[config.mk]
export PLATFORM = ihp-sg13g2
export DESIGN_NAME = uart_tx
export DESIGN_NICKNAME = d
export VERILOG_FILES = /design/src/rtl/uart_tx.sv
export SDC_FILE = /design/constraint.sdc
export NUM_CORES = 1
export LEC_CHECK = 0
export BUFFER_PORTS_ARGS = -buffer_cell sg13g2_buf_2
export CAP_MARGIN = 25
export CELL_PAD_IN_SITES_DETAIL_PLACEMENT = 1
export CELL_PAD_IN_SITES_GLOBAL_PLACEMENT = 2
export CORE_ASPECT_RATIO = 1.2
export CORE_MARGIN = 20
export CORE_UTILIZATION = 37
export DETAILED_ROUTE_END_ITERATION = 8
export GPL_TIMING_DRIVEN = 0
export PLACE_DENSITY = 0.9
export SLEW_MARGIN = 20
export SYNTH_ARGS = -nofsm -noshare
export SYNTH_HDL_FRONTEND = slang
export SYNTH_SLANG_ARGS = --single-unit
[constraint.sdc]
create_clock -name i_clk -period 1.44 [get_ports i_clk]
set_clock_uncertainty 0.05 [all_clocks]
set_input_delay 0.144 -clock i_clk [delete_from_list [all_inputs] [get_ports i_clk]]
set_output_delay 0.144 -clock i_clk [all_outputs]
set_load 0.02 [all_outputs]
[src/rtl/uart_tx.sv]
// ---------------------------------------------------------------------------------------------
// uart_tx -- UART transmitter, one byte per frame, LSB first (8N1 by default).
//
// Serialises a byte accepted on the valid/ready handshake onto o_tx_serial. Bit timing matches
// uart_rx (CLKS_PER_BIT clocks per bit), so a tx->rx loopback is bit-exact.
//
// Optional feature macro: UART_TX_PARITY_EN
//   defined   : a parity bit (even, or odd when PARITY_ODD=1) follows data bit 7.
//   undefined : no parity state or logic; PARITY_ODD is not used by the datapath.
//
// Parameters
//   CLKS_PER_BIT  clocks per serial bit (>= 2)
//   STOP_BITS     stop bits per frame (1 or 2)
//   PARITY_ODD    0 = even parity, 1 = odd parity
//
// Ports
//   i_clk        system clock, rising edge
//   i_rst        synchronous reset, active-high
//   i_tx_dv      byte valid; accepted on an edge where i_tx_dv && o_tx_ready
//   i_tx_byte    byte to send, sampled only at acceptance
//   o_tx_ready   high only while idle
//   o_tx_serial  serial line, idles high
//   o_tx_active  high from the start bit through the last stop cycle
//   o_tx_done    one-cycle pulse when a frame completes
// ---------------------------------------------------------------------------------------------
module uart_tx #(
   parameter int unsigned CLKS_PER_BIT = 8,
   parameter int unsigned STOP_BITS    = 1,
   parameter int unsigned PARITY_ODD   = 0
) (
   input  logic       i_clk,
   input  logic       i_rst,
   input  logic       i_tx_dv,
   input  logic [7:0] i_tx_byte,
   output logic       o_tx_ready,
   output logic       o_tx_serial,
   output logic       o_tx_active,
   output logic       o_tx_done
);

   localparam int unsigned CNT_W = (CLKS_PER_BIT > 1) ? $clog2(CLKS_PER_BIT) : 1;
   localparam logic [CNT_W-1:0] CNT_LAST  = CNT_W'(CLKS_PER_BIT - 1);
   localparam logic [2:0]       STOP_LAST = 3'(STOP_BITS - 1);

   localparam logic [2:0] S_IDLE   = 3'd0;
   localparam logic [2:0] S_START  = 3'd1;
   localparam logic [2:0] S_DATA   = 3'd2;
`ifdef UART_TX_PARITY_EN
   localparam logic [2:0] S_PARITY = 3'd3;
`endif
   localparam logic [2:0] S_STOP   = 3'd4;

   // Elaboration-time parameter legality checks.
   if (CLKS_PER_BIT < 2) begin : g_bad_clks
      $error("uart_tx: CLKS_PER_BIT must be >= 2");
   end
   if ((STOP_BITS < 1) || (STOP_BITS > 2)) begin : g_bad_stop
      $error("uart_tx: STOP_BITS must be 1 or 2");
   end
   if (PARITY_ODD > 1) begin : g_bad_parity
      $error("uart_tx: PARITY_ODD must be 0 or 1");
   end

   logic [2:0]       state_q;
   logic [CNT_W-1:0] cnt_q;     // clocks elapsed within the current bit
   logic [2:0]       idx_q;     // data bit index; reused as stop-bit index in S_STOP
   logic [7:0]       data_q;    // byte latched at acceptance, never touched mid-frame
   logic             ready_q;
   logic             serial_q;
   logic             active_q;
   logic             done_q;
   logic             bit_end;

`ifdef UART_TX_PARITY_EN
   logic             parity_bit;
   assign parity_bit = (^data_q) ^ PARITY_ODD[0];
`endif

   assign bit_end = (cnt_q == CNT_LAST);

   // Outputs are loaded together with the state they belong to, so the line changes on the
   // same edge the FSM moves; an accepted byte drives the start bit from the acceptance edge.
   always_ff @(posedge i_clk) begin
      if (i_rst) begin
         state_q  <= S_IDLE;
         cnt_q    <= '0;
         idx_q    <= '0;
         data_q   <= '0;
         ready_q  <= 1'b1;
         serial_q <= 1'b1;
         active_q <= 1'b0;
         done_q   <= 1'b0;
      end else begin
         done_q <= 1'b0;
         case (state_q)
            S_IDLE: begin
               if (i_tx_dv) begin
                  data_q   <= i_tx_byte;
                  state_q  <= S_START;
                  cnt_q    <= '0;
                  idx_q    <= '0;
                  serial_q <= 1'b0;
                  ready_q  <= 1'b0;
                  active_q <= 1'b1;
               end
            end
            S_START: begin
               if (bit_end) begin
                  cnt_q    <= '0;
                  idx_q    <= '0;
                  state_q  <= S_DATA;
                  serial_q <= data_q[0];
               end else begin
                  cnt_q <= cnt_q + CNT_W'(1);
               end
            end
            S_DATA: begin
               if (bit_end) begin
                  cnt_q <= '0;
                  if (idx_q == 3'd7) begin
                     idx_q    <= '0;
`ifdef UART_TX_PARITY_EN
                     state_q  <= S_PARITY;
                     serial_q <= parity_bit;
`else
                     state_q  <= S_STOP;
                     serial_q <= 1'b1;
`endif
                  end else begin
                     idx_q    <= idx_q + 3'd1;
                     serial_q <= data_q[idx_q + 3'd1];
                  end
               end else begin
                  cnt_q <= cnt_q + CNT_W'(1);
               end
            end
`ifdef UART_TX_PARITY_EN
            S_PARITY: begin
               if (bit_end) begin
                  cnt_q    <= '0;
                  idx_q    <= '0;
                  state_q  <= S_STOP;
                  serial_q <= 1'b1;
               end else begin
                  cnt_q <= cnt_q + CNT_W'(1);
               end
            end
`endif
            S_STOP: begin
               if (bit_end) begin
                  cnt_q <= '0;
                  if (idx_q == STOP_LAST) begin
                     idx_q    <= '0;
                     state_q  <= S_IDLE;
                     ready_q  <= 1'b1;
                     active_q <= 1'b0;
                     done_q   <= 1'b1;
                  end else begin
                     idx_q <= idx_q + 3'd1;
                  end
               end else begin
                  cnt_q <= cnt_q + CNT_W'(1);
               end
            end
            default: begin
               state_q  <= S_IDLE;
               cnt_q    <= '0;
               idx_q    <= '0;
               ready_q  <= 1'b1;
               serial_q <= 1'b1;
               active_q <= 1'b0;
            end
         endcase
      end
   end

   assign o_tx_ready  = ready_q;
   assign o_tx_serial = serial_q;
   assign o_tx_active = active_q;
   assign o_tx_done   = done_q;

endmodule

==> results of run 1 <==
-- synthesized netlist by cell type, drive strengths merged --
| cell type | number |
|---|---|
| nor3 | 7 |
| nand2 | 19 |
| a21oi | 20 |
| or3 | 1 |
| and4 | 1 |
| dfrbpq | 21 |
| a21o | 2 |
| nor4 | 6 |
| a22oi | 4 |
| o21ai | 7 |
| tiehi | 1 |
| nand4 | 3 |
| nor2b | 3 |
| and2 | 4 |
| a221oi | 2 |
| inv | 6 |
| nor2 | 13 |
| nand2b | 4 |
| and3 | 1 |
| mux2 | 2 |
| or2 | 1 |
| nand3 | 2 |
| xor2 | 2 |
| nand3b | 2 |
| buf | 10 |
-- final cells by class --
cell class	count	area [um2]
flip-flops and latches	21	1030
inverters	6	32.7
clock buffers	5	72.6
multi-input cells	106	1020
clock inverters	3	16.3
repair buffers	24	200
plain buffers	10	105
tie cells	21	152
fillers	422	2940
-- power by group through the flow --
stage / logic, uW / registers (uW) / clock network [uW]
after floorplan: 57.9 / 838 / 0
after global placement: 91.4 / 836 / 0
after detailed placement: 100 / 837 / 0
after CTS: 101 / 826 / 289
after global routing: 112 / 828 / 316
final: 99.2 / 826 / 279
-- layer usage --
metal,track usage [%],wire length (um)
Metal5,0,0
Metal2,13.0,2520
Metal3,6.51,1770
Metal4,0,49
-- cells by family after synthesis --
logic type	count (synthesis)	synth area share (%)
buffers and inverters	16	6.29
DFF	21	46.9
and+or+nand+nor	67	27.8
AOI/OAI and AO/OA	35	15.6
xor gates and xnor gates	2	1.32
other	1	0.331
muxes	2	1.66
-- flip-flops by register name (all words and copies together), names as in the netlist --
| signal | count |
|---|---|
| cnt_q | 3 |
| o_tx_done | 1 |
| data_q | 8 |
| state_q | 3 |
| o_tx_active | 1 |
| o_tx_serial | 1 |
| idx_q | 3 |
| o_tx_ready | 1 |
-- critical path, cell delays in order (launching register included) --
cell and delay (ns):
dfrbpq_1 0.23, buf_4 0.10, buf_1 0.13, nand2b_1 0.14, nor3_2 0.12, buf_1 0.22, nand2_1 0.09, a21oi_1 0.07
-- worst paths after layout --
check,endpoint,slack (ns),depth (start not counted)
hold / removal,data_q[7],0.07,3
setup reg to reg,data_q[3],0.16,7
hold reg to reg,data_q[2],0.25,2
setup / recovery,data_q[3],0.16,7
-- through the flow --
stage	setup slack (ns)	cells	cell area, um2	power [uW]	hold WS (ns)
5_1_grt	0.0469	196	2630	1260	0.0514
4_1_cts	0.146	196	2630	1220	0.0653
3_3_place_gp	0.323	178	2460	927	0.238
3_5_place_dp	0.164	188	2540	937	0.246
6_report	0.160	196	2630	1200	0.0665
2_1_floorplan	0.441	164	2340	896	0.200
==> qor.yml, run 1 <==
cap_viol_max_count: 0
grt_pass1_vias: 1128
final_cell_mix: "dfrbpq_1, tiehi, a21oi_1"
drv_fanout: 0
syn_to_final_growth_pct: 19.8
antenna_found_initial: 0
clk_pin_slew_ns: 0.05
cts_htree_levels: 2
vias_per_cell: 5.62
final-setup-viol-count: 0
ant_nets: 0
p_per_area_nw_per_um2: 459
routabilityCongestion: 0.486
synth_warnings: 1
tap_cells: 0
tightest_slew_ns: 0.271
io_buffers: 14
finalMaxSlewViolations: 0
post-cts-setup-buffers: 0
seqPwrFrac_pct: 68.6
ys_ff_latch: 21
hold_violations: 0
fmax_mhz: 781
switchingPower_uw: 214
initial_utilization_pct: 39.4
die_area_um2: 13700
avgRoutedWirePerCell_um: 22.1
hp-start: "i_tx_byte[7]"
critical_path.endpoint_type: "flip-flop"
n_antenna_cell: 0
syn_inst: 144
ys_seq_area_share_pct: 46.9
yosys.area.top_type: "dfrbpq_1"
r2r_start: "state_q[2]"
grt_first_pass_wirelength_um: 7030
comb_power_share_pct: 8.2
syn_area_um2: 2190
p_int_uw: 990
drt-initial-drc-count: 85
clockPowerShare_pct: 23.1
die_w_um: 110
clockBufferDepth: 2
finalWirelength_um: 4340
ir_drop_v: 0.00455
drc: 0
hold_class: "in -> reg"
cts-root-buf: "buf_4"
synth_top_area_share_pct: 46.9
cp-start-kind: "flip-flop"
syn_area_per_cell_um2: 15.2
clk_latency_ns: 0.19
swShare_pct: 17.8
cts_sinks: 21
period_needed_ns: 1.28
worstSetupPathType: "reg -> reg"
worstPathArrival_ns: 1.30
p_leak_uw: 0.172
drive_gt1_share_pct: 14.8
timing.setup.tns_ns: 0
die_y_um: 124
num_io_pins: 15
grt-ovfl-total: 0
rows: 21
yosys.cell_types.count: 31
required_ns: 1.46
cp_max_fo: 8
startpoint: "state_q[2]"
final_util_pct: 47.2
vias: 1102
slew_headroom_pct: 89.2
ctsResizeCount: 0
finalCritPeriodShare_pct: 88.9
first_pass_iters: 4
grt_setup_unrepaired: "no"
synth_area_leaders: "dfrbpq_1, a21oi_1, nand2_1"
cts_buffers: 5
fin_nets: 206
outcome: "completed"
ctsHoldBuffers: 0
grt_use_total_pct: 4.66
dp_hpwl_um: 3460
core_area_um2: 5560
cts_tree: "built"
grt_start_max_net_pins: 9
Power figures use the tool's default switching activity.
==> run 2, diff against run 1 <==
--- a/config.mk
+++ b/config.mk
@@ -11,10 +11,11 @@
 export CELL_PAD_IN_SITES_GLOBAL_PLACEMENT = 2
 export CORE_ASPECT_RATIO = 1.2
 export CORE_MARGIN = 20
-export CORE_UTILIZATION = 37
+export CORE_UTILIZATION = 39
+export CTS_BUF_LIST = sg13g2_buf_4
 export DETAILED_ROUTE_END_ITERATION = 8
 export GPL_TIMING_DRIVEN = 0
-export PLACE_DENSITY = 0.9
+export PLACE_DENSITY = 0.89
 export SLEW_MARGIN = 20
 export SYNTH_ARGS = -nofsm -noshare
 export SYNTH_HDL_FRONTEND = slang
==> qor.yml, run 2 (synthesis gave the netlist of run 1 again) <==
first_pass_iters: 3  # -1
grt_first_pass_wirelength_um: 7230  # +2.9%
dp_hpwl_um: 3550  # +2.6%
cp_max_fo: 8  # unchanged
hold_violations: 0  # unchanged
r2r_start: "state_q[2]"
tightest_slew_ns: 0.283  # +0.0115 ns
final-setup-viol-count: 0  # unchanged
syn_to_final_growth_pct: 19.8  # unchanged
num_io_pins: 15  # unchanged
antenna_found_initial: 0  # unchanged
startpoint: "state_q[2]"
die_w_um: 108  # -1.7%
drt-initial-drc-count: 57  # -33%
clk_pin_slew_ns: 0.05  # about the same
finalCritPeriodShare_pct: 91.9  # +3.0 points
cts_tree: "built"
hold_class: "in -> reg"
timing.setup.tns_ns: 0  # unchanged
clk_latency_ns: 0.19  # about the same
outcome: "completed"
clockBufferDepth: 2  # unchanged
rows: 21  # unchanged
cp-start-kind: "flip-flop"
cts_buffers: 5  # unchanged
finalWirelength_um: 4510  # +3.8%
n_antenna_cell: 0  # unchanged
routabilityCongestion: 0.486  # about the same
fin_nets: 206  # unchanged
slew_headroom_pct: 88.7  # -0.46 points
final_util_pct: 48.5  # +1.3 points
cts-root-buf: "buf_4"
nFillCells: 411  # -2.6%
grt_setup_unrepaired: "no"
die_y_um: 122  # -1.8%
timing.final.ws_setup_ns: 0.117  # -0.0435 ns
tap_cells: 0  # unchanged
grt_pass1_vias: 1203  # +6.6%
finalMaxSlewViolations: 0  # unchanged
numPlacedInstances: 188  # unchanged
fmax_mhz: 756  # -3.3%
path_cells: "buf_4, buf_1, nand2b_1, nor3_2, buf_1, nand2_1, a21oi_1"
ctsHoldBuffers: 0  # unchanged
stdcell_count: 196  # unchanged
drive_gt1_share_pct: 14.8  # unchanged
required_ns: 1.45  # about the same
grt_use_total_pct: 5.10  # +0.44 points
vias: 1109  # +0.64%
cpPeakStageDelay_ns: 0.23  # about the same
io_buffers: 14  # unchanged
worstPathArrival_ns: 1.34  # +0.04 ns
core_area_um2: 5410  # -2.7%
vias_per_cell: 5.66  # +0.64%
largest_reg_flops: 8  # unchanged
worstSetupPathType: "reg -> reg"
critical_path.endpoint_type: "flip-flop"
regMostFlops: "data_q"
die_area_um2: 13200  # -3.4%
cap_viol_max_count: 0  # unchanged
cts_sinks: 21  # unchanged
avgRoutedWirePerCell_um: 23.0  # +3.8%
preCtsSetupSlack_ns: 0.143  # -0.0214 ns
ant_nets: 0  # unchanged
p_per_area_nw_per_um2: 458  # -0.22%
final_cell_mix: "dfrbpq_1, tiehi, a21oi_1"
hp-start: "i_tx_byte[5]"
initial_utilization_pct: 40.5  # +1.1 points
grt-ovfl-total: 0  # unchanged
critPathMostFrequentCell: "buf_1"
slowest_stage: "dfrbpq_1"
drv_fanout: 0  # unchanged
grt_start_max_net_pins: 9  # unchanged
drc: 0  # unchanged
ir_drop_v: 0.00411  # -9.7%
post-cts-setup-buffers: 0  # unchanged
period_needed_ns: 1.32  # +0.0435 ns
p_leak_uw: 0.162  # -6.2%
cts_htree_levels: 2  # unchanged
ctsResizeCount: 0  # unchanged
==> run 2: cell counts in the layout (fill, tap and decap cells not counted) <==
No cell type changed its count.
==> run 2: worst paths after layout <==
kind                            cells past startpoint        end  slack, ns
worst max-delay path                                7  data_q[0]       0.12
worst min-delay path                                3  data_q[5]       0.07
worst min register to register                      2  data_q[2]       0.26
worst max register to register                      7  data_q[0]       0.12
==> run 2: routing by layer <==
layer | global-route usage, % | routed length, um | up-vias
Metal3 | 6.71 | 1770 | 12
Metal4 | 0.116 | 94 | 0
Metal5 | 0 | 0 | -
Metal2 | 15.1 | 2640 | 501
Metal1 | - | - | 596
==> run 2: worst max-delay path: cells and delay by family, from the launching register on <==
family | cells | cell delay (ns)
AOI/OAI and AO/OA | 1 | 0.07
buffers and inverters | 3 | 0.45
DFF | 1 | 0.23
and+or+nand+nor | 3 | 0.40
==> run 2: metrics by stage <==
step                hold WS, ns  cell area [um2]  power (uW)
floorplan                 0.200             2340         896
global placement          0.238             2460         927
detailed placement        0.244             2540         937
CTS                      0.0645             2630        1210
global route             0.0577             2630        1250
finish                   0.0707             2630        1200
==> run 2: report_power, final <==
| part | switching, uW | internal (uW) | total (uW) |
|---|---|---|---|
| combinational | 60.3 | 40.3 | 101 |
| clock | 140 | 134 | 274 |
| sequential | 11.4 | 815 | 827 |
==> run 2: cell type report <==
class	count	area [um2]	area share (%)
Sequential cell	21	1030	39.2
Multi-Input combinational cell	106	1020	38.8
Timing Repair Buffer	24	200	7.60
Tie cell	21	152	5.81
Buffer	10	105	4.01
Clock buffer	5	72.6	2.76
Inverter	6	32.7	1.24
Clock inverter	3	16.3	0.622
==> run 3, diff against run 2 <==
--- a/config.mk
+++ b/config.mk
@@ -11,11 +11,12 @@
 export CELL_PAD_IN_SITES_GLOBAL_PLACEMENT = 2
 export CORE_ASPECT_RATIO = 1.2
 export CORE_MARGIN = 20
-export CORE_UTILIZATION = 39
+export CORE_UTILIZATION = 23
 export CTS_BUF_LIST = sg13g2_buf_4
+export CTS_CLUSTER_SIZE = 5
 export DETAILED_ROUTE_END_ITERATION = 8
 export GPL_TIMING_DRIVEN = 0
-export PLACE_DENSITY = 0.89
+export PLACE_DENSITY = 0.59
 export SLEW_MARGIN = 20
 export SYNTH_ARGS = -nofsm -noshare
 export SYNTH_HDL_FRONTEND = slang
==> qor.yml, run 3 (synthesis gave the netlist of run 1 again) <==
outcome: "completed"
initial_utilization_pct: 24.2  # -16 points
cp-start-kind: "flip-flop"
grt_use_total_pct: 3.73  # -1.4 points
switchingPower_uw: 210  # -0.58%
vias: 1078  # -2.8%
hold_class: "in -> reg"
die_y_um: 147  # +20%
hold_violations: 0  # unchanged
first_pass_iters: 4  # +1
die_area_um2: 19000  # +43%
r2r_slack_ns: 0.17  # +0.06 ns
clockBufferDepth: 2  # unchanged
tightest_slew_ns: 0.267  # -0.0159 ns
worstPathArrival_ns: 1.28  # -0.06 ns
ctsResizeCount: 0  # unchanged
syn_to_final_growth_pct: 19.8  # unchanged
tap_cells: 0  # unchanged
final_cell_mix: "dfrbpq_1, tiehi, a21oi_1"
cap_viol_max_count: 0  # unchanged
drv_fanout: 0  # unchanged
cts_htree_levels: 2  # unchanged
io_buffers: 14  # unchanged
grt-ovfl-total: 0  # unchanged
routedLengthmetal2_um: 2710  # +2.6%
finalCritPeriodShare_pct: 87.9  # -4.0 points
rows: 27  # +29%
fmax_mhz: 790  # +4.5%
ir_drop_v: 0.00246  # -40%
cts_buffers: 5  # unchanged
num_io_pins: 15  # unchanged
hold_ws_ns: 0.0742  # +0.00357 ns
required_ns: 1.45  # about the same
routabilityCongestion: 0.492  # +1.1%
cts_sinks: 21  # unchanged
seqPwrFrac_pct: 68.8  # about the same
cp_max_fo: 8  # unchanged
avgRoutedWirePerCell_um: 24.2  # +5.3%
die_w_um: 129  # +19%
antenna_found_initial: 0  # unchanged
dp_hpwl_um: 3870  # +8.9%
finalMaxSlewViolations: 0  # unchanged
grt_first_pass_wirelength_um: 7790  # +7.8%
fin_nets: 206  # unchanged
drc: 0  # unchanged
regMostFlops: "data_q"
largest_reg_flops: 8  # unchanged
clockPowerShare_pct: 22.7  # about the same
ctsHoldBuffers: 0  # unchanged
grt_setup_unrepaired: "no"
cts-root-buf: "buf_4"
drt-initial-drc-count: 38  # -33%
clk_latency_ns: 0.19  # about the same
swShare_pct: 17.5  # -0.089 points
n_antenna_cell: 0  # unchanged
p_per_area_nw_per_um2: 457  # about the same
slew_headroom_pct: 89.3  # +0.63 points
final-setup-viol-count: 0  # unchanged
post-cts-setup-buffers: 0  # unchanged
drive_gt1_share_pct: 14.8  # unchanged
critical_path.endpoint_type: "flip-flop"
finalWirelength_um: 4750  # +5.3%
comb_power_share_pct: 8.4  # about the same
wl_metal4_um: 133  # +41%
cts_tree: "built"
p_leak_uw: 0.388  # +140%
grt_pass1_vias: 1192  # -0.91%
wl_metal3_um: 1900  # +7.5%
vias_per_cell: 5.50  # -2.8%
worstSetupPathType: "reg -> reg"
clk_pin_slew_ns: 0.05  # about the same
period_needed_ns: 1.27  # -0.0570 ns
ant_nets: 0  # unchanged
timing.setup.tns_ns: 0  # unchanged
grt_start_max_net_pins: 9  # unchanged
core_area_um2: 9060  # +68%
p_int_uw: 990  # about the same
==> run 3: cell counts in the layout (fill, tap and decap cells not counted) <==
No cell type changed its count.
==> run 3: final timing paths <==
check                from        end  depth (start not counted)
max            state_q[2]  data_q[0]                          7
min          i_tx_byte[5]  data_q[5]                          3
max reg2reg    state_q[2]  data_q[0]                          7
min reg2reg     data_q[7]  data_q[7]                          2
==> run 3: cell type report <==
type | count | area (um2)
Buffer | 10 | 105
Clock buffer | 5 | 72.6
Clock inverter | 3 | 16.3
Fill cell | 706 | 6440
Inverter | 6 | 32.7
Multi-Input combinational cell | 106 | 1020
Sequential cell | 21 | 1030
Tie cell | 21 | 152
Timing Repair Buffer | 24 | 200
==> run 3: critical path, stage by stage (launching register included) <==
cell and delay, ns:
dfrbpq_1 0.22, buf_4 0.10, buf_1 0.13, nand2b_1 0.14
nor3_2 0.12, buf_1 0.21, nand2_1 0.09, a21oi_1 0.07
==> run 3: power by group through the flow <==
stage / logic, uW / clock network [uW] / registers (uW)
2_1_floorplan: 57.9 / 0 / 838
3_3_place_gp: 93.5 / 0 / 837
3_5_place_dp: 102 / 0 / 837
4_1_cts: 102 / 284 / 827
5_1_grt: 117 / 309 / 828
6_report: 101 / 273 / 827
==> run 3: routing by layer <==
metal | up-vias | part of all wire [%] | GRT usage, %
Metal3 | 15 | 40 | 5.62
Metal5 | - | 0 | 0
Metal1 | 599 | - | -
Metal2 | 464 | 57 | 9.48
Metal4 | 0 | 2.8 | 0.194
==> run 3: through the flow <==
| stage | cells | setup slack, ns | total power, uW | instance area, um2 | utilization [%] |
|---|---|---|---|---|---|
| floorplan | 164 | 0.441 | 896 | 2340 | - |
| global placement | 178 | 0.296 | 930 | 2460 | 27.2 |
| detailed placement | 188 | 0.161 | 939 | 2540 | 28.0 |
| CTS | 196 | 0.146 | 1210 | 2630 | 29.0 |
| global route | 196 | 0.0565 | 1250 | 2630 | 29.0 |
| finish | 196 | 0.174 | 1200 | 2630 | 29.0 |
